## config.mk

```make
export PLATFORM = ihp-sg13g2
export DESIGN_NAME = datapath_core_flat
export DESIGN_NICKNAME = d
export VERILOG_FILES = /design/src/rtl/datapath_core_if.sv /design/src/rtl/datapath_core.sv /design/src/flat_wrapper.sv
export SDC_FILE = /design/constraint.sdc
export NUM_CORES = 1
export LEC_CHECK = 0
export BUFFER_PORTS_ARGS = -buffer_cell sg13g2_buf_2
export CELL_PAD_IN_SITES_DETAIL_PLACEMENT = 1
export CELL_PAD_IN_SITES_GLOBAL_PLACEMENT = 1
export CORE_MARGIN = 24
export CORE_UTILIZATION = 30
export DETAILED_ROUTE_END_ITERATION = 8
export PLACE_DENSITY_LB_ADDON = 0.1
export SLEW_MARGIN = 10
export SYNTH_ARGS = -nofsm -noshare
export SYNTH_HDL_FRONTEND = slang
export SYNTH_SLANG_ARGS = --single-unit
```

## constraint.sdc

```tcl
create_clock -name clk -period 2.85 [get_ports clk]
set_input_delay 0.57 -clock clk [delete_from_list [all_inputs] [get_ports clk]]
set_output_delay 0.57 -clock clk [all_outputs]
set_load 0.01 [all_outputs]
```

## src/rtl/datapath_core_if.sv

```systemverilog
`default_nettype none
// ============================================================================
//  Module      : datapath_core_if
//  Description : Bundles the counter, ALU and decoder signals of datapath_core.
//                The master drives the controls and operands; the slave is the
//                datapath itself.
//  Revision    : 1.0 - initial release
// ============================================================================
interface datapath_core_if #(
   parameter int CNT_WIDTH = 16
);
   logic                 cnt_ce;
   logic                 cnt_load;
   logic [CNT_WIDTH-1:0] cnt_preset;
   logic [CNT_WIDTH-1:0] cnt_out;

   logic                 alu_mode;
   logic [3:0]           alu_op;
   logic                 alu_c_in;
   logic [15:0]          alu_x;
   logic [15:0]          alu_y;
   logic [15:0]          alu_z;
   logic                 alu_c_out;

   logic [2:0]           dmx_sel;
   logic [7:0]           dmx_y;

   modport master (
      output cnt_ce, cnt_load, cnt_preset,
      output alu_mode, alu_op, alu_c_in, alu_x, alu_y,
      output dmx_sel,
      input  cnt_out, alu_z, alu_c_out, dmx_y
   );

   modport slave (
      input  cnt_ce, cnt_load, cnt_preset,
      input  alu_mode, alu_op, alu_c_in, alu_x, alu_y,
      input  dmx_sel,
      output cnt_out, alu_z, alu_c_out, dmx_y
   );
endinterface
`default_nettype wire

```

## src/rtl/datapath_core.sv

```systemverilog
`default_nettype none
// ============================================================================
//  Module      : datapath_core
//  Description : Loadable up-counter, 16-bit 74181-style ALU (17-bit sum with
//                carry-out) and a 3-to-8 active-low decoder.  Only the counter
//                holds state; the ALU and decoder are purely combinational.
//  Revision    : 1.0 - initial release
// ============================================================================
module datapath_core #(
   parameter int CNT_WIDTH = 16
) (
   input  wire logic        clk,
   input  wire logic        reset,
   datapath_core_if.slave   bus
);

   localparam logic [CNT_WIDTH-1:0] C_CNT_ONE  = {{(CNT_WIDTH-1){1'b0}}, 1'b1};
   localparam logic [16:0]          C_MINUS_1  = 17'h0FFFF;

   logic [CNT_WIDTH-1:0] r_cnt;

   // Counter: reset beats load, load beats increment; increment wraps naturally.
   always_ff @(posedge clk) begin
      if (reset) begin
         r_cnt <= '0;
      end else if (bus.cnt_load) begin
         r_cnt <= bus.cnt_preset;
      end else if (bus.cnt_ce) begin
         r_cnt <= r_cnt + C_CNT_ONE;
      end
   end

   assign bus.cnt_out = r_cnt;

   // Operands zero-extended to 17 bits so bit 16 of the sum is the carry-out.
   logic [16:0] w_a;
   logic [16:0] w_b;
   logic [16:0] w_nb;
   logic [16:0] w_p;
   logic [16:0] w_q;
   logic [16:0] w_sum;
   logic [15:0] w_logic;

   assign w_a  = {1'b0, bus.alu_x};
   assign w_b  = {1'b0, bus.alu_y};
   assign w_nb = {1'b0, ~bus.alu_y};

   // Arithmetic mode: each function is the sum of two selected terms; a "-1"
   // term is FFFF so that A-B-1 becomes A + ~B with the 74181 carry behaviour.
   always_comb begin
      w_p = '0;
      w_q = '0;
      case (bus.alu_op)
         4'h0: begin w_p = w_a;          w_q = '0;          end
         4'h1: begin w_p = w_a | w_b;    w_q = '0;          end
         4'h2: begin w_p = w_a | w_nb;   w_q = '0;          end
         4'h3: begin w_p = C_MINUS_1;    w_q = '0;          end
         4'h4: begin w_p = w_a;          w_q = w_a & w_nb;  end
         4'h5: begin w_p = w_a | w_b;    w_q = w_a & w_nb;  end
         4'h6: begin w_p = w_a;          w_q = w_nb;        end
         4'h7: begin w_p = w_a & w_nb;   w_q = C_MINUS_1;   end
         4'h8: begin w_p = w_a;          w_q = w_a & w_b;   end
         4'h9: begin w_p = w_a;          w_q = w_b;         end
         4'hA: begin w_p = w_a | w_nb;   w_q = w_a & w_b;   end
         4'hB: begin w_p = w_a & w_b;    w_q = C_MINUS_1;   end
         4'hC: begin w_p = w_a;          w_q = w_a;         end
         4'hD: begin w_p = w_a | w_b;    w_q = w_a;         end
         4'hE: begin w_p = w_a | w_nb;   w_q = w_a;         end
         default: begin w_p = w_a;       w_q = C_MINUS_1;   end
      endcase
   end

   assign w_sum = w_p + w_q + {16'd0, bus.alu_c_in};

   // Logic mode: bitwise functions of A and B, no carry involvement.
   always_comb begin
      w_logic = '0;
      case (bus.alu_op)
         4'h0:    w_logic = ~bus.alu_x;
         4'h1:    w_logic = ~(bus.alu_x | bus.alu_y);
         4'h2:    w_logic = ~bus.alu_x & bus.alu_y;
         4'h3:    w_logic = 16'h0000;
         4'h4:    w_logic = ~(bus.alu_x & bus.alu_y);
         4'h5:    w_logic = ~bus.alu_y;
         4'h6:    w_logic = bus.alu_x ^ bus.alu_y;
         4'h7:    w_logic = bus.alu_x & ~bus.alu_y;
         4'h8:    w_logic = ~bus.alu_x | bus.alu_y;
         4'h9:    w_logic = ~(bus.alu_x ^ bus.alu_y);
         4'hA:    w_logic = bus.alu_y;
         4'hB:    w_logic = bus.alu_x & bus.alu_y;
         4'hC:    w_logic = 16'hFFFF;
         4'hD:    w_logic = bus.alu_x | ~bus.alu_y;
         4'hE:    w_logic = bus.alu_x | bus.alu_y;
         default: w_logic = bus.alu_x;
      endcase
   end

   assign bus.alu_z     = bus.alu_mode ? w_logic : w_sum[15:0];
   assign bus.alu_c_out = bus.alu_mode ? 1'b0    : w_sum[16];

   logic [7:0] w_dmx;

   // Decoder: exactly one active-low output, selected by dmx_sel.
   always_comb begin
      w_dmx              = 8'hFF;
      w_dmx[bus.dmx_sel] = 1'b0;
   end

   assign bus.dmx_y = w_dmx;

endmodule
`default_nettype wire

```

## src/flat_wrapper.sv

```systemverilog
// flat-port wrapper written by rule: the top's interface ports become plain ports
module datapath_core_flat 
#(
   parameter int CNT_WIDTH = 16
)
  (clk, reset, bus_cnt_ce, bus_cnt_load, bus_cnt_preset, bus_alu_mode, bus_alu_op, bus_alu_c_in, bus_alu_x, bus_alu_y, bus_dmx_sel, bus_cnt_out, bus_alu_z, bus_alu_c_out, bus_dmx_y);
  datapath_core_if #(.CNT_WIDTH(CNT_WIDTH)) bus_i ();
  input  wire logic clk;
  input  wire logic reset;
  input wire logic [$bits(bus_i.cnt_ce)-1:0] bus_cnt_ce;
  input wire logic [$bits(bus_i.cnt_load)-1:0] bus_cnt_load;
  input wire logic [$bits(bus_i.cnt_preset)-1:0] bus_cnt_preset;
  input wire logic [$bits(bus_i.alu_mode)-1:0] bus_alu_mode;
  input wire logic [$bits(bus_i.alu_op)-1:0] bus_alu_op;
  input wire logic [$bits(bus_i.alu_c_in)-1:0] bus_alu_c_in;
  input wire logic [$bits(bus_i.alu_x)-1:0] bus_alu_x;
  input wire logic [$bits(bus_i.alu_y)-1:0] bus_alu_y;
  input wire logic [$bits(bus_i.dmx_sel)-1:0] bus_dmx_sel;
  output wire logic [$bits(bus_i.cnt_out)-1:0] bus_cnt_out;
  output wire logic [$bits(bus_i.alu_z)-1:0] bus_alu_z;
  output wire logic [$bits(bus_i.alu_c_out)-1:0] bus_alu_c_out;
  output wire logic [$bits(bus_i.dmx_y)-1:0] bus_dmx_y;
  assign bus_i.cnt_ce = bus_cnt_ce;
  assign bus_i.cnt_load = bus_cnt_load;
  assign bus_i.cnt_preset = bus_cnt_preset;
  assign bus_i.alu_mode = bus_alu_mode;
  assign bus_i.alu_op = bus_alu_op;
  assign bus_i.alu_c_in = bus_alu_c_in;
  assign bus_i.alu_x = bus_alu_x;
  assign bus_i.alu_y = bus_alu_y;
  assign bus_i.dmx_sel = bus_dmx_sel;
  assign bus_cnt_out = bus_i.cnt_out;
  assign bus_alu_z = bus_i.alu_z;
  assign bus_alu_c_out = bus_i.alu_c_out;
  assign bus_dmx_y = bus_i.dmx_y;
  datapath_core #(.CNT_WIDTH(CNT_WIDTH)) u_core (.clk(clk), .reset(reset), .bus(bus_i));
endmodule
```

==> report_table.html, run 1 <==
<table>
<tr><th>Metric</th><th>Value</th></tr>
<tr><th colspan="2">Clock network</th></tr>
<tr><td>CTS tree</td><td>done</td></tr>
<tr><td>Clock transition at path regs</td><td>0.04 ns</td></tr>
<tr><td>Post-CTS Hold Fix Bufs</td><td>0</td></tr>
<tr><td>Maximum level of the CTS H-tree</td><td>2</td></tr>
<tr><td>Count of clock tree sinks</td><td>16</td></tr>
<tr><td>Skew-Pair Late Insertion Delay</td><td>~0.18 ns</td></tr>
<tr><td>Clock Tree Root</td><td>sg13g2_buf_4</td></tr>
<tr><td>Clock buffers created by TritonCTS</td><td>5</td></tr>
<tr><td>Maximum clock insertion buffer count</td><td>2</td></tr>
<tr><th colspan="2">Floorplan</th></tr>
<tr><td>Die X-Extent</td><td>around 180 um</td></tr>
<tr><td>Number of rows created at floorplan</td><td>34</td></tr>
<tr><td>I/O Pins</td><td>102</td></tr>
<tr><td>Core Box Area</td><td>16900 sq um</td></tr>
<tr><td>Die span in y</td><td>180 um</td></tr>
<tr><td>Die ar.</td><td>32300 sq um</td></tr>
<tr><td>Tapcell Cnt</td><td>0</td></tr>
<tr><td>Initial Utilization</td><td>30.8%</td></tr>
<tr><th colspan="2">Flow run</th></tr>
<tr><td>Max-cap violations</td><td>0</td></tr>
<tr><th colspan="2">Global route</th></tr>
<tr><td>Overall global routing resource usage</td><td>6.45%</td></tr>
<tr><td>Via count of the first global-routing pass</td><td>3524</td></tr>
<tr><td>First-pass GRT wire length</td><td>~24000 um</td></tr>
<tr><td>GRT Residual Overflow</td><td>0</td></tr>
<tr><td>Maximum number of pins on one net before global-route repair</td><td>9</td></tr>
<tr><td>Number of antenna violations at the first check in global routing</td><td>0</td></tr>
<tr><th colspan="2">Cells and area</th></tr>
<tr><td>Antenna diode instance count</td><td>0</td></tr>
<tr><td>Final design area excluding fillers</td><td>6490 sq um</td></tr>
<tr><td>Area added between synthesis and finish</td><td>24.7%</td></tr>
<tr><td>Flip-flop count of the largest register, all copies and words added</td><td>16</td></tr>
<tr><td>Ratio of cells with drive above 1 in the final layout</td><td>22.6%</td></tr>
<tr><td>Layout Utilization</td><td>about two fifths</td></tr>
<tr><td>Nets</td><td>between 600 and 700</td></tr>
<tr><th colspan="2">Power</th></tr>
<tr><td>Sequential fraction of design power</td><td>38.5%</td></tr>
<tr><td>Max IR drop VDD</td><td>0.00600 V</td></tr>
<tr><td>Internal power consumption</td><td>572 uW</td></tr>
<tr><td>Reported leakage power</td><td>616 nW</td></tr>
<tr><td>Pwr dens</td><td>130 nW/um^2</td></tr>
<tr><td>Comb pwr share</td><td>47.4%</td></tr>
<tr><td>Portion of total power attributed to the clock network</td><td>14.0%</td></tr>
<tr><td>NetSw</td><td>roughly 270 uW</td></tr>
<tr><td>Switching part of the total power</td><td>32.3%</td></tr>
<tr><th colspan="2">Yosys</th></tr>
<tr><td>Most instantiated cells after synthesis</td><td>61 x sg13g2_nor2_1, 42 x sg13g2_nand2_1, 42 x sg13g2_o21ai_1, 38 x sg13g2_a21oi_1, 22 x sg13g2_xnor2_1</td></tr>
<tr><td>Flip-flop and latch count after synthesis</td><td>16</td></tr>
<tr><td>Top post-synthesis cells by area</td><td>sg13g2_dfrbpq_1 15%, sg13g2_mux4_1 11%, sg13g2_nor2_1 8.5%, sg13g2_o21ai_1 7.3%, sg13g2_a21oi_1 6.6%</td></tr>
<tr><td>Most common cell in the synthesized netlist</td><td>sg13g2_nor2_1</td></tr>
<tr><td>Synthesized area divided by synthesized cell count</td><td>12.3 sq um</td></tr>
<tr><td>Total standard cell area after synthesis</td><td>5210 sq um</td></tr>
<tr><td>Gate Count Post-Synth</td><td>425</td></tr>
<tr><td>Cell type contributing the most total cell area after synthesis</td><td>sg13g2_dfrbpq_1</td></tr>
<tr><td>Yosys warns</td><td>1</td></tr>
<tr><td>Unique masters post-synth</td><td>34</td></tr>
<tr><td>Sequential share of the synthesized area</td><td>15.0%</td></tr>
<tr><td>Top cell type's share of synthesized area</td><td>~15%</td></tr>
<tr><td>Primary FF master, synth</td><td>sg13g2_dfrbpq_1</td></tr>
<tr><th colspan="2">Route</th></tr>
<tr><td>Metal3 WL</td><td>7100 um</td></tr>
<tr><td>Count of unresolved DRC violations after routing</td><td>0</td></tr>
<tr><td>Iteration count of the initial detailed-routing pass</td><td>4</td></tr>
<tr><td>Total length of routed wires</td><td>about 16000 um</td></tr>
<tr><td>Final routed wire length divided by cell count</td><td>27.7 um</td></tr>
<tr><td>Number of violations reported at the end of detailed-routing iteration 0</td><td>~140</td></tr>
<tr><td>Number of vias per cell after detailed routing</td><td>5.70</td></tr>
<tr><td>Metal2 Wirelength</td><td>8610 um</td></tr>
<tr><td>Number of routed nets with antenna violations</td><td>0</td></tr>
<tr><td>Total via count after detailed routing</td><td>3260</td></tr>
<tr><td>Metal4 routed wirelength</td><td>approximately 150 um</td></tr>
<tr><th colspan="2">Worst setup path</th></tr>
<tr><td>Largest incremental delay on the critical path</td><td>0.24 ns</td></tr>
<tr><td>Number of gates on the worst path with buffers counted</td><td>13</td></tr>
<tr><td>Required time at the endpoint of the critical path</td><td>2.28 ns</td></tr>
<tr><td>Buffers &amp; Inverters on Critical Path</td><td>4</td></tr>
<tr><td>Number of cells on the worst reg-to-reg path</td><td>9</td></tr>
<tr><td>Slowest CP cell</td><td>sg13g2_a221oi_1</td></tr>
<tr><td>Kind of critical path</td><td>in2out</td></tr>
<tr><td>Library cell appearing most often on the critical path</td><td>sg13g2_o21ai_1</td></tr>
<tr><td>Cell chain of the critical path</td><td>buf_2 &gt; buf_8 &gt; mux2_1 &gt; o21ai_1 &gt; o21ai_1 &gt; a221oi_1 &gt; nor4_2 &gt; buf_1 &gt; a221oi_1 &gt; o21ai_1 &gt; o21ai_1 &gt; xnor2_1 &gt; buf_2</td></tr>
<tr><td>Kind of cell adding the most delay to the critical path</td><td>compound AO/OA/AOI/OAI gates</td></tr>
<tr><td>Type of destination of the critical path</td><td>primary output</td></tr>
<tr><td>Data arrival time of the critical path</td><td>2.17 ns</td></tr>
<tr><td>Maximum fanout along the worst path</td><td>7</td></tr>
<tr><td>Startpoint class of the critical path</td><td>input port</td></tr>
<tr><th colspan="2">STA</th></tr>
<tr><td>Final Cycle Share</td><td>96.1%</td></tr>
<tr><td>Slew @ Worst Pin</td><td>0.260 ns</td></tr>
<tr><td>Final hold vios</td><td>0</td></tr>
<tr><td>Slew headroom</td><td>89.6%</td></tr>
<tr><td>Worst clock skew</td><td>~0.0035 ns</td></tr>
<tr><td>Setup Total Neg Slack</td><td>0 ns</td></tr>
<tr><td>Number of max-fanout violations in the final report</td><td>0</td></tr>
<tr><td>Fin crit period</td><td>between 2 and 3 ns</td></tr>
<tr><td>Max-slew violations</td><td>0</td></tr>
<tr><td>Setup Viol. Count Final</td><td>0</td></tr>
<tr><td>Fmax</td><td>0.365 GHz</td></tr>
<tr><th colspan="2">Placement</th></tr>
<tr><td>Number of buffer cells added on primary ports</td><td>101</td></tr>
<tr><td>Detailed placement HPWL</td><td>13600 um</td></tr>
<tr><td>Global placer's final weighted congestion</td><td>around 0.53</td></tr>
<tr><td>Placed inst area</td><td>6260 sq um</td></tr>
<tr><th colspan="2">Run status</th></tr>
<tr><td>Result of the run</td><td>completed</td></tr>
<tr><th colspan="2">Min path</th></tr>
<tr><td>Hold Path Stages</td><td>3</td></tr>
<tr><td>Type of the tightest min-delay check</td><td>reg2reg</td></tr>
</table>
==> through the flow <==
step,cells,hold WS (ns),power [mW],setup slack (ns)
after floorplan,440,0.395,0.567,0.343
after detailed placement,561,0.404,0.722,0.0174
final,572,0.407,0.845,0.111
after global placement,561,0.384,0.718,0.0135
after CTS,566,0.417,0.846,0.0131
after global routing,572,0.432,0.907,-0.0152
==> metal layers <==
metal	up-vias	part of all wire (%)	global-route usage, %
Metal1	1775	-	-
Metal2	1458	54	16.1
Metal3	27	45	10.3
Metal4	0	0.94	0
Metal5	-	0	0
==> worst min-delay path, cell delays in order (launching register included) <==
cell	delay, ns
sg13g2_dfrbpq_1	0.19
sg13g2_xnor2_1	0.07
sg13g2_o21ai_1	0.09
sg13g2_nor2_1	0.03
==> power by group through the flow <==
stage	Sequential, mW	Clock [mW]	Combinational (mW)
2_1_floorplan	0.330	0	0.237
3_3_place_gp	0.329	0	0.389
3_5_place_dp	0.329	0	0.393
4_1_cts	0.326	0.126	0.395
5_1_grt	0.327	0.135	0.445
6_report	0.326	0.119	0.401
==> cells by family after synthesis <==
group | after synthesis | synth area share, %
multiplexers | 26 | 14.8
buffers and inverters | 56 | 10.3
XOR/XNOR | 33 | 9.20
AO/OA/AOI/OAI | 106 | 20.2
AND/OR/NAND/NOR | 187 | 30.3
other | 1 | 0.139
flip-flops | 16 | 15.0
==> path summary, 6_finish.rpt <==
check	startpoint	endpoint	slack (ns)
worst max-delay path	bus_alu_op[0]	bus_alu_z[15]	0.11
worst min register to register	u_core.bus.cnt_out[15]$_SDFFE_PP0P_	u_core.bus.cnt_out[15]$_SDFFE_PP0P_	0.41
worst min-delay path	u_core.bus.cnt_out[15]$_SDFFE_PP0P_	u_core.bus.cnt_out[15]$_SDFFE_PP0P_	0.41
worst max register to register	u_core.bus.cnt_out[1]$_SDFFE_PP0P_	u_core.bus.cnt_out[15]$_SDFFE_PP0P_	1.10
==> layout by cell type (no fill, tap or decap), drive strengths merged <==
master / n
nand3: 9
mux2: 11
buf: 170
and4: 3
o21ai: 42
or2: 10
nor3: 4
mux4: 15
a221oi: 9
nand4: 2
inv: 18
a21oi: 39
and3: 2
nor2b: 16
a22oi: 11
and2: 7
nand3b: 5
nor4: 8
a21o: 5
tiehi: 16
dfrbpq: 16
nor2: 61
nand2: 42
xor2: 11
xnor2: 22
nand2b: 18
==> what timing repair did <==
| action | 4_1_cts | 5_1_grt |
|---|---|---|
| hold endpoints to repair | 0 | 0 |
| endpoints found under the setup margin | 0 | 8 |
| setup buffers | 0 | 6 |
| gates resized for setup | 0 | 18 |
==> final cells by class <==
type / instances / area, sq um
inverter: 18 / 105
clock buffer: 5 / 72.6
fill: 1345 / 10400
sequential: 16 / 784
tie: 16 / 116
multi-input combinational: 352 / 3930
timing repair buffer: 165 / 1480
(Power assumes the default switching activity.)
==> inputs of run 2 (changes only) <==
--- a/config.mk
+++ b/config.mk
@@ -5,7 +5,7 @@
 export SDC_FILE = /design/constraint.sdc
 export NUM_CORES = 1
 export LEC_CHECK = 0
-export BUFFER_PORTS_ARGS = -buffer_cell sg13g2_buf_2
+export BUFFER_PORTS_ARGS = -buffer_cell sg13g2_buf_4
 export CELL_PAD_IN_SITES_DETAIL_PLACEMENT = 1
 export CELL_PAD_IN_SITES_GLOBAL_PLACEMENT = 1
 export CORE_MARGIN = 24
==> run 2 against run 1 <==
Effect of this change: via count is 3.0% higher; clock skew is 0.0010 ns lower; cell count is 1.7% higher; worst setup slack worse by 0.0065 ns; flip-flop and latch count stayed put; first-iteration DRC count is 33% higher; sequential share of layout area is 1.1 points lower; count of clock-buffer cells in the layout stayed put; routed wire length is 1.6% higher; critical endpoint is now bus_alu_z[14]; largest power group unchanged.
==> report_table.html, run 2 (synthesis results as in run 1) <==
<table>
<tr><th>Metric</th><th>Value</th></tr>
<tr><th colspan="2">Placement</th></tr>
<tr><td>Post-Place Worst Slack</td><td>-0.0332 ns (was 0.0174 ns)</td></tr>
<tr><td>Global placer's final weighted congestion</td><td>0.519 (was 0.527)</td></tr>
<tr><td>Number of buffer cells added on primary ports</td><td>101 (unchanged)</td></tr>
<tr><td>Detailed placement HPWL</td><td>13900 um (was 13600 um)</td></tr>
<tr><th colspan="2">Worst setup path</th></tr>
<tr><td>Data arrival time of the critical path</td><td>2.18 ns (was 2.17 ns)</td></tr>
<tr><td>Required time at the endpoint of the critical path</td><td>2.28 ns (about the same)</td></tr>
<tr><td>Type of destination of the critical path</td><td>primary output (unchanged)</td></tr>
<tr><td>Kind of cell adding the most delay to the critical path</td><td>compound AO/OA/AOI/OAI gates (unchanged)</td></tr>
<tr><td>Slowest CP cell</td><td>sg13g2_a221oi_1 (unchanged)</td></tr>
<tr><td>Maximum fanout along the worst path</td><td>8 (was 7)</td></tr>
<tr><td>Worst reg2reg path startpoint</td><td>u_core.bus.cnt_out[0]$_SDFFE_PP0P_ (was u_core.bus.cnt_out[1]$_SDFFE_PP0P_)</td></tr>
<tr><td>Largest incremental delay on the critical path</td><td>0.21 ns (was 0.24 ns)</td></tr>
<tr><td>Worst setup path end</td><td>bus_alu_z[14] (was bus_alu_z[15])</td></tr>
<tr><td>Kind of critical path</td><td>in2out (unchanged)</td></tr>
<tr><td>Cell chain of the critical path</td><td>buf_4 &gt; buf_1 &gt; nand2_1 &gt; a21oi_2 &gt; buf_1 &gt; o21ai_1 &gt; nand3_1 &gt; a22oi_1 &gt; a221oi_1 &gt; o21ai_1 &gt; buf_2 &gt; a221oi_1 &gt; xor2_1 &gt; buf_4 (was buf_2 &gt; buf_8 &gt; mux2_1 &gt; o21ai_1 &gt; o21ai_1 &gt; a221oi_1 &gt; nor4_2 &gt; buf_1 &gt; a221oi_1 &gt; o21ai_1 &gt; o21ai_1 &gt; xnor2_1 &gt; buf_2)</td></tr>
<tr><td>Number of gates on the worst path with buffers counted</td><td>14 (was 13)</td></tr>
<tr><td>Critical path launch point</td><td>bus_alu_op[3] (was bus_alu_op[0])</td></tr>
<tr><td>Number of cells on the worst reg-to-reg path</td><td>9 (unchanged)</td></tr>
<tr><td>Startpoint class of the critical path</td><td>input port (unchanged)</td></tr>
<tr><td>Setup slack, reg-to-reg</td><td>1.05 ns (was 1.10 ns)</td></tr>
<tr><td>Buffers &amp; Inverters on Critical Path</td><td>5 (was 4)</td></tr>
<tr><td>Worst r2r dst</td><td>u_core.bus.cnt_out[15]$_SDFFE_PP0P_ (unchanged)</td></tr>
<tr><th colspan="2">Clock network</th></tr>
<tr><td>Clock Tree Root</td><td>sg13g2_buf_4 (unchanged)</td></tr>
<tr><td>Clock buffers created by TritonCTS</td><td>5 (unchanged)</td></tr>
<tr><td>CTS tree</td><td>done (unchanged)</td></tr>
<tr><td>Maximum level of the CTS H-tree</td><td>2 (unchanged)</td></tr>
<tr><td>Skew-Pair Late Insertion Delay</td><td>0.18 ns (about the same)</td></tr>
<tr><td>Clock transition at path regs</td><td>0.04 ns (about the same)</td></tr>
<tr><td>Maximum clock insertion buffer count</td><td>2 (unchanged)</td></tr>
<tr><td>Count of clock tree sinks</td><td>16 (unchanged)</td></tr>
<tr><th colspan="2">Cells and area</th></tr>
<tr><td>Multi-input logic area</td><td>3920 sq um (was 3930 sq um)</td></tr>
<tr><td>Most common library cell in the layout ignoring fill and taps</td><td>sg13g2_buf_4 (was sg13g2_buf_2)</td></tr>
<tr><td>Filler cells</td><td>1295 (was 1345)</td></tr>
<tr><td>Antenna diode instance count</td><td>0 (unchanged)</td></tr>
<tr><td>Flip-flop count of the largest register, all copies and words added</td><td>16 (unchanged)</td></tr>
<tr><td>Area used by sequential logic in the layout</td><td>784 sq um (unchanged)</td></tr>
<tr><td>Area added between synthesis and finish</td><td>37.4% (was 24.7%)</td></tr>
<tr><td>Nets</td><td>645 (was 635)</td></tr>
<tr><td>Ratio of cells with drive above 1 in the final layout</td><td>22.5% (was 22.6%)</td></tr>
<tr><td>Most frequent cells in the layout</td><td>108 x sg13g2_buf_4, 61 x sg13g2_nor2_1, 58 x sg13g2_buf_1 (was 106 x sg13g2_buf_2, 61 x sg13g2_nor2_1, 51 x sg13g2_buf_1)</td></tr>
<tr><th colspan="2">Floorplan</th></tr>
<tr><td>Tapcell Cnt</td><td>0 (unchanged)</td></tr>
<tr><td>Die ar.</td><td>32300 sq um (unchanged)</td></tr>
<tr><td>Die span in y</td><td>180 um (unchanged)</td></tr>
<tr><td>Die X-Extent</td><td>180 um (unchanged)</td></tr>
<tr><td>Number of rows created at floorplan</td><td>34 (unchanged)</td></tr>
<tr><td>Initial Utilization</td><td>30.8% (unchanged)</td></tr>
<tr><td>I/O Pins</td><td>102 (unchanged)</td></tr>
<tr><td>Core Box Area</td><td>16900 sq um (unchanged)</td></tr>
<tr><th colspan="2">STA</th></tr>
<tr><td>Setup Viol. Count Final</td><td>0 (unchanged)</td></tr>
<tr><td>Number of max-fanout violations in the final report</td><td>0 (unchanged)</td></tr>
<tr><td>Fmax</td><td>0.364 GHz (was 0.365 GHz)</td></tr>
<tr><td>Slew @ Worst Pin</td><td>0.213 ns (was 0.260 ns)</td></tr>
<tr><td>Final Cycle Share</td><td>96.3% (was 96.1%)</td></tr>
<tr><td>Slew headroom</td><td>91.5% (was 89.6%)</td></tr>
<tr><td>Worst clock skew</td><td>0.00242 ns (was 0.00345 ns)</td></tr>
<tr><td>Setup repair after global routing missed its margin</td><td>true</td></tr>
<tr><td>Final hold vios</td><td>0 (unchanged)</td></tr>
<tr><td>Worst Setup Slack, final</td><td>0.105 ns (was 0.111 ns)</td></tr>
<tr><td>Max-slew violations</td><td>0 (unchanged)</td></tr>
<tr><td>Fin crit period</td><td>2.75 ns (was 2.74 ns)</td></tr>
<tr><th colspan="2">Power</th></tr>
<tr><td>Total chip power</td><td>901 uW (was 845 uW)</td></tr>
<tr><td>Internal power consumption</td><td>627 uW (was 572 uW)</td></tr>
<tr><td>Sequential fraction of design power</td><td>36.3% (was 38.5%)</td></tr>
<tr><td>Portion of total power attributed to the clock network</td><td>12.5% (was 14.0%)</td></tr>
<tr><td>Switching part of the total power</td><td>30.3% (was 32.3%)</td></tr>
<tr><td>NetSw</td><td>273 uW (about the same)</td></tr>
<tr><td>Comb pwr share</td><td>51.2% (was 47.4%)</td></tr>
<tr><td>Reported leakage power</td><td>597 nW (was 616 nW)</td></tr>
<tr><td>Pwr dens</td><td>126 nW/um^2 (was 130 nW/um^2)</td></tr>
<tr><td>Max IR drop VDD</td><td>0.00174 V (was 0.00600 V)</td></tr>
<tr><th colspan="2">Global route</th></tr>
<tr><td>Overall global routing resource usage</td><td>6.57% (was 6.45%)</td></tr>
<tr><td>Via count of the first global-routing pass</td><td>3581 (was 3524)</td></tr>
<tr><td>Maximum number of pins on one net before global-route repair</td><td>9 (unchanged)</td></tr>
<tr><td>First-pass GRT wire length</td><td>24300 um (was 23800 um)</td></tr>
<tr><td>Number of antenna violations at the first check in global routing</td><td>0 (unchanged)</td></tr>
<tr><td>GRT Residual Overflow</td><td>0 (unchanged)</td></tr>
<tr><th colspan="2">Route</th></tr>
<tr><td>Count of unresolved DRC violations after routing</td><td>0 (unchanged)</td></tr>
<tr><td>Number of violations reported at the end of detailed-routing iteration 0</td><td>183 (was 138)</td></tr>
<tr><td>Number of vias per cell after detailed routing</td><td>5.77 (was 5.70)</td></tr>
<tr><td>Number of routed nets with antenna violations</td><td>0 (unchanged)</td></tr>
<tr><td>Final routed wire length divided by cell count</td><td>27.7 um (about the same)</td></tr>
<tr><td>Iteration count of the initial detailed-routing pass</td><td>4 (unchanged)</td></tr>
<tr><td>Total length of routed wires</td><td>16100 um (was 15900 um)</td></tr>
<tr><td>Total via count after detailed routing</td><td>3357 (was 3260)</td></tr>
<tr><th colspan="2">Min path</th></tr>
<tr><td>Hold Path Stages</td><td>3 (unchanged)</td></tr>
<tr><td>Type of the tightest min-delay check</td><td>reg2reg (unchanged)</td></tr>
<tr><th colspan="2">Flow run</th></tr>
<tr><td>Max-cap violations</td><td>0 (unchanged)</td></tr>
<tr><th colspan="2">Run status</th></tr>
<tr><td>Result of the run</td><td>completed (unchanged)</td></tr>
</table>
## run 2: cell types whose count changed in the layout (fill, tap and decap cells not counted)
cell            before  now
sg13g2_inv_1        16   17
sg13g2_nor4_1        4    6
sg13g2_nor2b_1      16   14
sg13g2_buf_8         4    6
sg13g2_buf_4         9  108
sg13g2_buf_2       106    7
sg13g2_buf_1        51   58
sg13g2_inv_2         1    0
sg13g2_nor2b_2       0    2
sg13g2_buf_16        0    1
sg13g2_nor4_2        4    2
## run 2: metrics by stage
| step | hold WS [ns] | util, % | std cells | area, sq um | setup TNS (ns) |
|---|---|---|---|---|---|
| floorplan | 0.395 | - | 440 | 5320 | 0 |
| global placement | 0.389 | 40.1 | 557 | 6770 | 0 |
| detailed placement | 0.401 | 40.1 | 557 | 6770 | -0.0332 |
| CTS | 0.412 | 40.6 | 564 | 6860 | 0 |
| global route | 0.433 | 42.4 | 582 | 7160 | -0.0785 |
| finish | 0.403 | 42.4 | 582 | 7160 | 0 |
## run 2: final cells by class
type                       instances  area share, %
multi-input combinational        352           54.7
timing repair buffer             175           30.3
sequential                        16           10.9
tie                               16           1.62
inverter                          18           1.44
clock buffer                       5           1.01
## run 2: worst min path at each step
stage,end,slack [ns],from
finish,u_core.bus.cnt_out[15]$_SDFFE_PP0P_,0.40,u_core.bus.cnt_out[15]$_SDFFE_PP0P_
floorplan,u_core.bus.cnt_out[15]$_SDFFE_PP0P_,0.39,u_core.bus.cnt_out[15]$_SDFFE_PP0P_
detailed placement,u_core.bus.cnt_out[15]$_SDFFE_PP0P_,0.40,u_core.bus.cnt_out[15]$_SDFFE_PP0P_
global placement,u_core.bus.cnt_out[15]$_SDFFE_PP0P_,0.39,u_core.bus.cnt_out[15]$_SDFFE_PP0P_
global route,u_core.bus.cnt_out[15]$_SDFFE_PP0P_,0.43,u_core.bus.cnt_out[15]$_SDFFE_PP0P_
CTS,u_core.bus.cnt_out[15]$_SDFFE_PP0P_,0.41,u_core.bus.cnt_out[15]$_SDFFE_PP0P_
## run 2: what timing repair did
action / 4_1_cts / 5_1_grt
setup buffers: 2 / 18
pin swaps: 1 / 22
gates resized for setup: 0 / 21
setup endpoints to repair: 1 / 9
hold buffers: 0 / 0
## run 2: worst reg2reg max path, stage delays in order, from the launching register on
cell             delay [ns]
sg13g2_dfrbpq_1        0.24
sg13g2_and4_1          0.23
sg13g2_and4_1          0.22
sg13g2_nand4_1         0.17
sg13g2_nor2_1          0.16
sg13g2_and3_1          0.22
sg13g2_nand4_1         0.18
sg13g2_xnor2_1         0.13
sg13g2_o21ai_1         0.09
sg13g2_nor2_1          0.04
## run 2: metal layers
layer	up-vias	routed length, um	GRT usage (%)
Metal4	0	243	0
Metal1	1793	-	-
Metal3	36	6970	10.2
Metal5	-	0	0
Metal2	1528	8890	16.9
## run 2: power groups by stage
stage | clock network, mW | logic, mW | registers, mW
2_1_floorplan | 0 | 0.237 | 0.330
3_3_place_gp | 0 | 0.433 | 0.330
3_5_place_dp | 0 | 0.439 | 0.330
4_1_cts | 0.120 | 0.443 | 0.327
5_1_grt | 0.129 | 0.507 | 0.328
6_report | 0.113 | 0.461 | 0.327
==> inputs of run 3 (changes only) <==
==> constraint.sdc (replaced) <==
create_clock -name clk -period 3.1 [get_ports clk]
set_input_delay 0.62 -clock clk [delete_from_list [all_inputs] [get_ports clk]]
set_output_delay 0.62 -clock clk [all_outputs]
set_load 0.01 [all_outputs]
==> run 3 against run 2 <==
Effect of this change: clock skew barely moved; sequential power fell by 8.3%; cell count fell by 5.8%; power fell by 10%; register-to-register slack improved by 0.28 ns; worst hold slack barely moved; worst setup slack improved by 0.045 ns; critical path depth fell by 1; non-clock buffer count fell by 34; sequential share of layout area rose by 0.63 points; core utilization fell by 2.3 points; largest cell class unchanged; largest power group unchanged.
==> report_table.html, run 3 (synthesis results as in run 1) <==
<table>
<tr><th>Metric</th><th>Value</th></tr>
<tr><th colspan="2">Clock network</th></tr>
<tr><td>Skew-Pair Late Insertion Delay</td><td>0.18 ns (about the same)</td></tr>
<tr><td>CTS tree</td><td>done (unchanged)</td></tr>
<tr><td>Clock Tree Root</td><td>sg13g2_buf_4 (unchanged)</td></tr>
<tr><td>Post-CTS Hold Fix Bufs</td><td>0 (unchanged)</td></tr>
<tr><td>Clock buffers created by TritonCTS</td><td>5 (unchanged)</td></tr>
<tr><td>Maximum level of the CTS H-tree</td><td>2 (unchanged)</td></tr>
<tr><td>Maximum clock insertion buffer count</td><td>2 (unchanged)</td></tr>
<tr><td>Count of clock tree sinks</td><td>16 (unchanged)</td></tr>
<tr><td>Clock transition at path regs</td><td>0.04 ns (about the same)</td></tr>
<tr><th colspan="2">Power</th></tr>
<tr><td>Switching part of the total power</td><td>31.2% (was 30.3%)</td></tr>
<tr><td>Internal power consumption</td><td>557 uW (was 627 uW)</td></tr>
<tr><td>Pwr dens</td><td>120 nW/um^2 (was 126 nW/um^2)</td></tr>
<tr><td>Comb pwr share</td><td>49.5% (was 51.2%)</td></tr>
<tr><td>NetSw</td><td>253 uW (was 273 uW)</td></tr>
<tr><td>Reported leakage power</td><td>621 nW (was 597 nW)</td></tr>
<tr><td>Max IR drop VDD</td><td>0.00157 V (was 0.00174 V)</td></tr>
<tr><td>Sequential fraction of design power</td><td>37.0% (was 36.3%)</td></tr>
<tr><td>Portion of total power attributed to the clock network</td><td>13.5% (was 12.5%)</td></tr>
<tr><th colspan="2">STA</th></tr>
<tr><td>Slew headroom</td><td>89.7% (was 91.5%)</td></tr>
<tr><td>Max-slew violations</td><td>0 (unchanged)</td></tr>
<tr><td>Worst clock skew</td><td>0.00212 ns (was 0.00242 ns)</td></tr>
<tr><td>Fin crit period</td><td>2.95 ns</td></tr>
<tr><td>Final hold vios</td><td>0 (unchanged)</td></tr>
<tr><td>Fmax</td><td>0.339 GHz</td></tr>
<tr><td>Setup Viol. Count Final</td><td>0 (unchanged)</td></tr>
<tr><td>Number of max-fanout violations in the final report</td><td>0 (unchanged)</td></tr>
<tr><td>Slew @ Worst Pin</td><td>0.258 ns (was 0.213 ns)</td></tr>
<tr><td>Final Cycle Share</td><td>95.2%</td></tr>
<tr><th colspan="2">Route</th></tr>
<tr><td>Iteration count of the initial detailed-routing pass</td><td>4 (unchanged)</td></tr>
<tr><td>Number of vias per cell after detailed routing</td><td>6.00 (was 5.77)</td></tr>
<tr><td>Number of routed nets with antenna violations</td><td>0 (unchanged)</td></tr>
<tr><td>Total length of routed wires</td><td>16000 um (was 16100 um)</td></tr>
<tr><td>Count of unresolved DRC violations after routing</td><td>0 (unchanged)</td></tr>
<tr><td>Final routed wire length divided by cell count</td><td>29.1 um (was 27.7 um)</td></tr>
<tr><td>Number of violations reported at the end of detailed-routing iteration 0</td><td>131 (was 183)</td></tr>
<tr><td>Total via count after detailed routing</td><td>3286 (was 3357)</td></tr>
<tr><th colspan="2">Global route</th></tr>
<tr><td>Overall global routing resource usage</td><td>6.40% (was 6.57%)</td></tr>
<tr><td>Maximum number of pins on one net before global-route repair</td><td>9 (unchanged)</td></tr>
<tr><td>Number of antenna violations at the first check in global routing</td><td>0 (unchanged)</td></tr>
<tr><td>First-pass GRT wire length</td><td>23600 um (was 24300 um)</td></tr>
<tr><td>Via count of the first global-routing pass</td><td>3409 (was 3581)</td></tr>
<tr><td>GRT Residual Overflow</td><td>0 (unchanged)</td></tr>
<tr><th colspan="2">Placement</th></tr>
<tr><td>Number of buffer cells added on primary ports</td><td>101 (unchanged)</td></tr>
<tr><td>Global placer's final weighted congestion</td><td>0.514 (was 0.519)</td></tr>
<tr><td>Placed inst area</td><td>6640 sq um (was 6770 sq um)</td></tr>
<tr><td>Detailed placement HPWL</td><td>13800 um (was 13900 um)</td></tr>
<tr><th colspan="2">Cells and area</th></tr>
<tr><td>Flip-flop count of the largest register, all copies and words added</td><td>16 (unchanged)</td></tr>
<tr><td>Antenna diode instance count</td><td>0 (unchanged)</td></tr>
<tr><td>Layout Utilization</td><td>40.1% (was 42.4%)</td></tr>
<tr><td>Final design area excluding fillers</td><td>6770 sq um (was 7160 sq um)</td></tr>
<tr><td>Nets</td><td>611 (was 645)</td></tr>
<tr><td>Most common library cell in the layout ignoring fill and taps</td><td>sg13g2_buf_4 (unchanged)</td></tr>
<tr><td>Area added between synthesis and finish</td><td>30.0% (was 37.4%)</td></tr>
<tr><td>Filler cells</td><td>1285 (was 1295)</td></tr>
<tr><td>Ratio of cells with drive above 1 in the final layout</td><td>22.1% (was 22.5%)</td></tr>
<tr><td>Most frequent cells in the layout</td><td>107 x sg13g2_buf_4, 61 x sg13g2_nor2_1, 42 x sg13g2_nand2_1, 42 x sg13g2_o21ai_1, 38 x sg13g2_a21oi_1 (was 108 x sg13g2_buf_4, 61 x sg13g2_nor2_1, 58 x sg13g2_buf_1)</td></tr>
<tr><th colspan="2">Floorplan</th></tr>
<tr><td>Die span in y</td><td>180 um (unchanged)</td></tr>
<tr><td>Core Box Area</td><td>16900 sq um (unchanged)</td></tr>
<tr><td>Initial Utilization</td><td>30.8% (unchanged)</td></tr>
<tr><td>I/O Pins</td><td>102 (unchanged)</td></tr>
<tr><td>Die X-Extent</td><td>180 um (unchanged)</td></tr>
<tr><td>Tapcell Cnt</td><td>0 (unchanged)</td></tr>
<tr><td>Number of rows created at floorplan</td><td>34 (unchanged)</td></tr>
<tr><td>Die ar.</td><td>32300 sq um (unchanged)</td></tr>
<tr><th colspan="2">Worst setup path</th></tr>
<tr><td>Type of destination of the critical path</td><td>primary output (unchanged)</td></tr>
<tr><td>Startpoint class of the critical path</td><td>input port (unchanged)</td></tr>
<tr><td>Library cell appearing most often on the critical path</td><td>sg13g2_o21ai_1</td></tr>
<tr><td>Cell chain of the critical path</td><td>buf_4 &gt; buf_1 &gt; nand2b_2 &gt; o21ai_1 &gt; buf_2 &gt; o21ai_1 &gt; o21ai_1 &gt; a22oi_1 &gt; a221oi_1 &gt; o21ai_1 &gt; a221oi_1 &gt; xor2_1 &gt; buf_4 (was buf_4 &gt; buf_1 &gt; nand2_1 &gt; a21oi_2 &gt; buf_1 &gt; o21ai_1 &gt; nand3_1 &gt; a22oi_1 &gt; a221oi_1 &gt; o21ai_1 &gt; buf_2 &gt; a221oi_1 &gt; xor2_1 &gt; buf_4)</td></tr>
<tr><td>Setup slack, reg-to-reg</td><td>1.33 ns (was 1.05 ns)</td></tr>
<tr><td>Kind of cell adding the most delay to the critical path</td><td>compound AO/OA/AOI/OAI gates (unchanged)</td></tr>
<tr><td>Number of cells on the worst reg-to-reg path</td><td>9 (unchanged)</td></tr>
<tr><td>Data arrival time of the critical path</td><td>2.33 ns (was 2.18 ns)</td></tr>
<tr><td>Largest incremental delay on the critical path</td><td>0.22 ns (was 0.21 ns)</td></tr>
<tr><td>Buffers &amp; Inverters on Critical Path</td><td>4 (was 5)</td></tr>
<tr><td>Maximum fanout along the worst path</td><td>8 (unchanged)</td></tr>
<tr><td>Worst reg2reg path startpoint</td><td>u_core.bus.cnt_out[1]$_SDFFE_PP0P_ (was u_core.bus.cnt_out[0]$_SDFFE_PP0P_)</td></tr>
<tr><td>Kind of critical path</td><td>in2out (unchanged)</td></tr>
<tr><td>Required time at the endpoint of the critical path</td><td>2.48 ns (was 2.28 ns)</td></tr>
<tr><td>Worst r2r dst</td><td>u_core.bus.cnt_out[15]$_SDFFE_PP0P_ (unchanged)</td></tr>
<tr><td>Slowest CP cell</td><td>sg13g2_a221oi_1 (unchanged)</td></tr>
<tr><th colspan="2">Min path</th></tr>
<tr><td>End point of the most critical hold path</td><td>u_core.bus.cnt_out[15]$_SDFFE_PP0P_ (unchanged)</td></tr>
<tr><td>Type of the tightest min-delay check</td><td>reg2reg (unchanged)</td></tr>
<tr><td>Source of the worst hold timing path</td><td>u_core.bus.cnt_out[15]$_SDFFE_PP0P_ (unchanged)</td></tr>
<tr><td>Hold Path Stages</td><td>3 (unchanged)</td></tr>
<tr><th colspan="2">Flow run</th></tr>
<tr><td>Max-cap violations</td><td>0 (unchanged)</td></tr>
<tr><th colspan="2">Run status</th></tr>
<tr><td>Result of the run</td><td>completed (unchanged)</td></tr>
</table>
run 3: cell count changes in the layout (fill, tap and decap cells not counted):
cell / before / now
sg13g2_nor2b_2: 2 / 0
sg13g2_nor3_2: 1 / 0
sg13g2_buf_1: 58 / 31
sg13g2_buf_16: 1 / 0
sg13g2_nor3_1: 3 / 4
sg13g2_buf_8: 6 / 1
sg13g2_buf_4: 108 / 107
sg13g2_nor2b_1: 14 / 16
run 3: power by group through the flow:
stage          logic [mW]  clock network [mW]  registers, mW
3_5_place_dp        0.398                   0          0.303
5_1_grt             0.437               0.122          0.301
4_1_cts             0.399               0.113          0.300
2_1_floorplan       0.218                   0          0.303
3_3_place_gp        0.393                   0          0.303
6_report            0.401               0.109          0.300
run 3: per-layer routing:
metal,wire (um),up-vias,GRT usage [%]
Metal5,0,-,0
Metal4,165,0,0
Metal3,7220,44,10.4
Metal2,8580,1517,15.8
Metal1,-,1725,-
run 3: final cells by class:
type                       instances  area [sq um]  area share [%]
clock buffer                       5          72.6            1.07
inverter                          18           103            1.53
multi-input combinational        352          3900            57.6
sequential                        16           784            11.6
tie                               16           116            1.71
timing repair buffer             141          1790            26.5
run 3: how the worst max path moves through the flow:
stage,from,endpoint,slack [ns],depth (start not counted)
2_1_floorplan,bus_alu_op[1],bus_alu_z[14],0.49,12
3_3_place_gp,bus_alu_op[3],bus_alu_z[14],0.19,12
3_5_place_dp,bus_alu_op[0],bus_alu_z[14],0.11,11
4_1_cts,bus_alu_op[3],bus_alu_z[14],0.10,12
5_1_grt,bus_alu_op[3],bus_alu_z[14],-0.004,13
6_report,bus_alu_op[3],bus_alu_z[14],0.15,13
run 3: tightest hold or removal path, cell delays in order, from the launching register on:
cell	delay, ns
sg13g2_dfrbpq_1	0.19
sg13g2_xnor2_1	0.07
sg13g2_o21ai_1	0.09
sg13g2_nor2_1	0.03
run 3: timing repair:
action                                  in CTS  in global routing
setup buffers                                0                  2
resized for setup                            0                  3
endpoints found under the setup margin       0                  2
run 3: stage by stage:
stage	hold slack (ns)	cells	power [mW]	setup WS, ns	TNS (ns)
floorplan	0.395	440	0.522	0.493	0
detailed placement	0.399	541	0.701	0.109	0
CTS	0.413	546	0.813	0.104	0
global route	0.447	548	0.860	-0.00368	-0.00368
finish	0.403	548	0.810	0.150	0
global placement	0.391	541	0.696	0.189	0
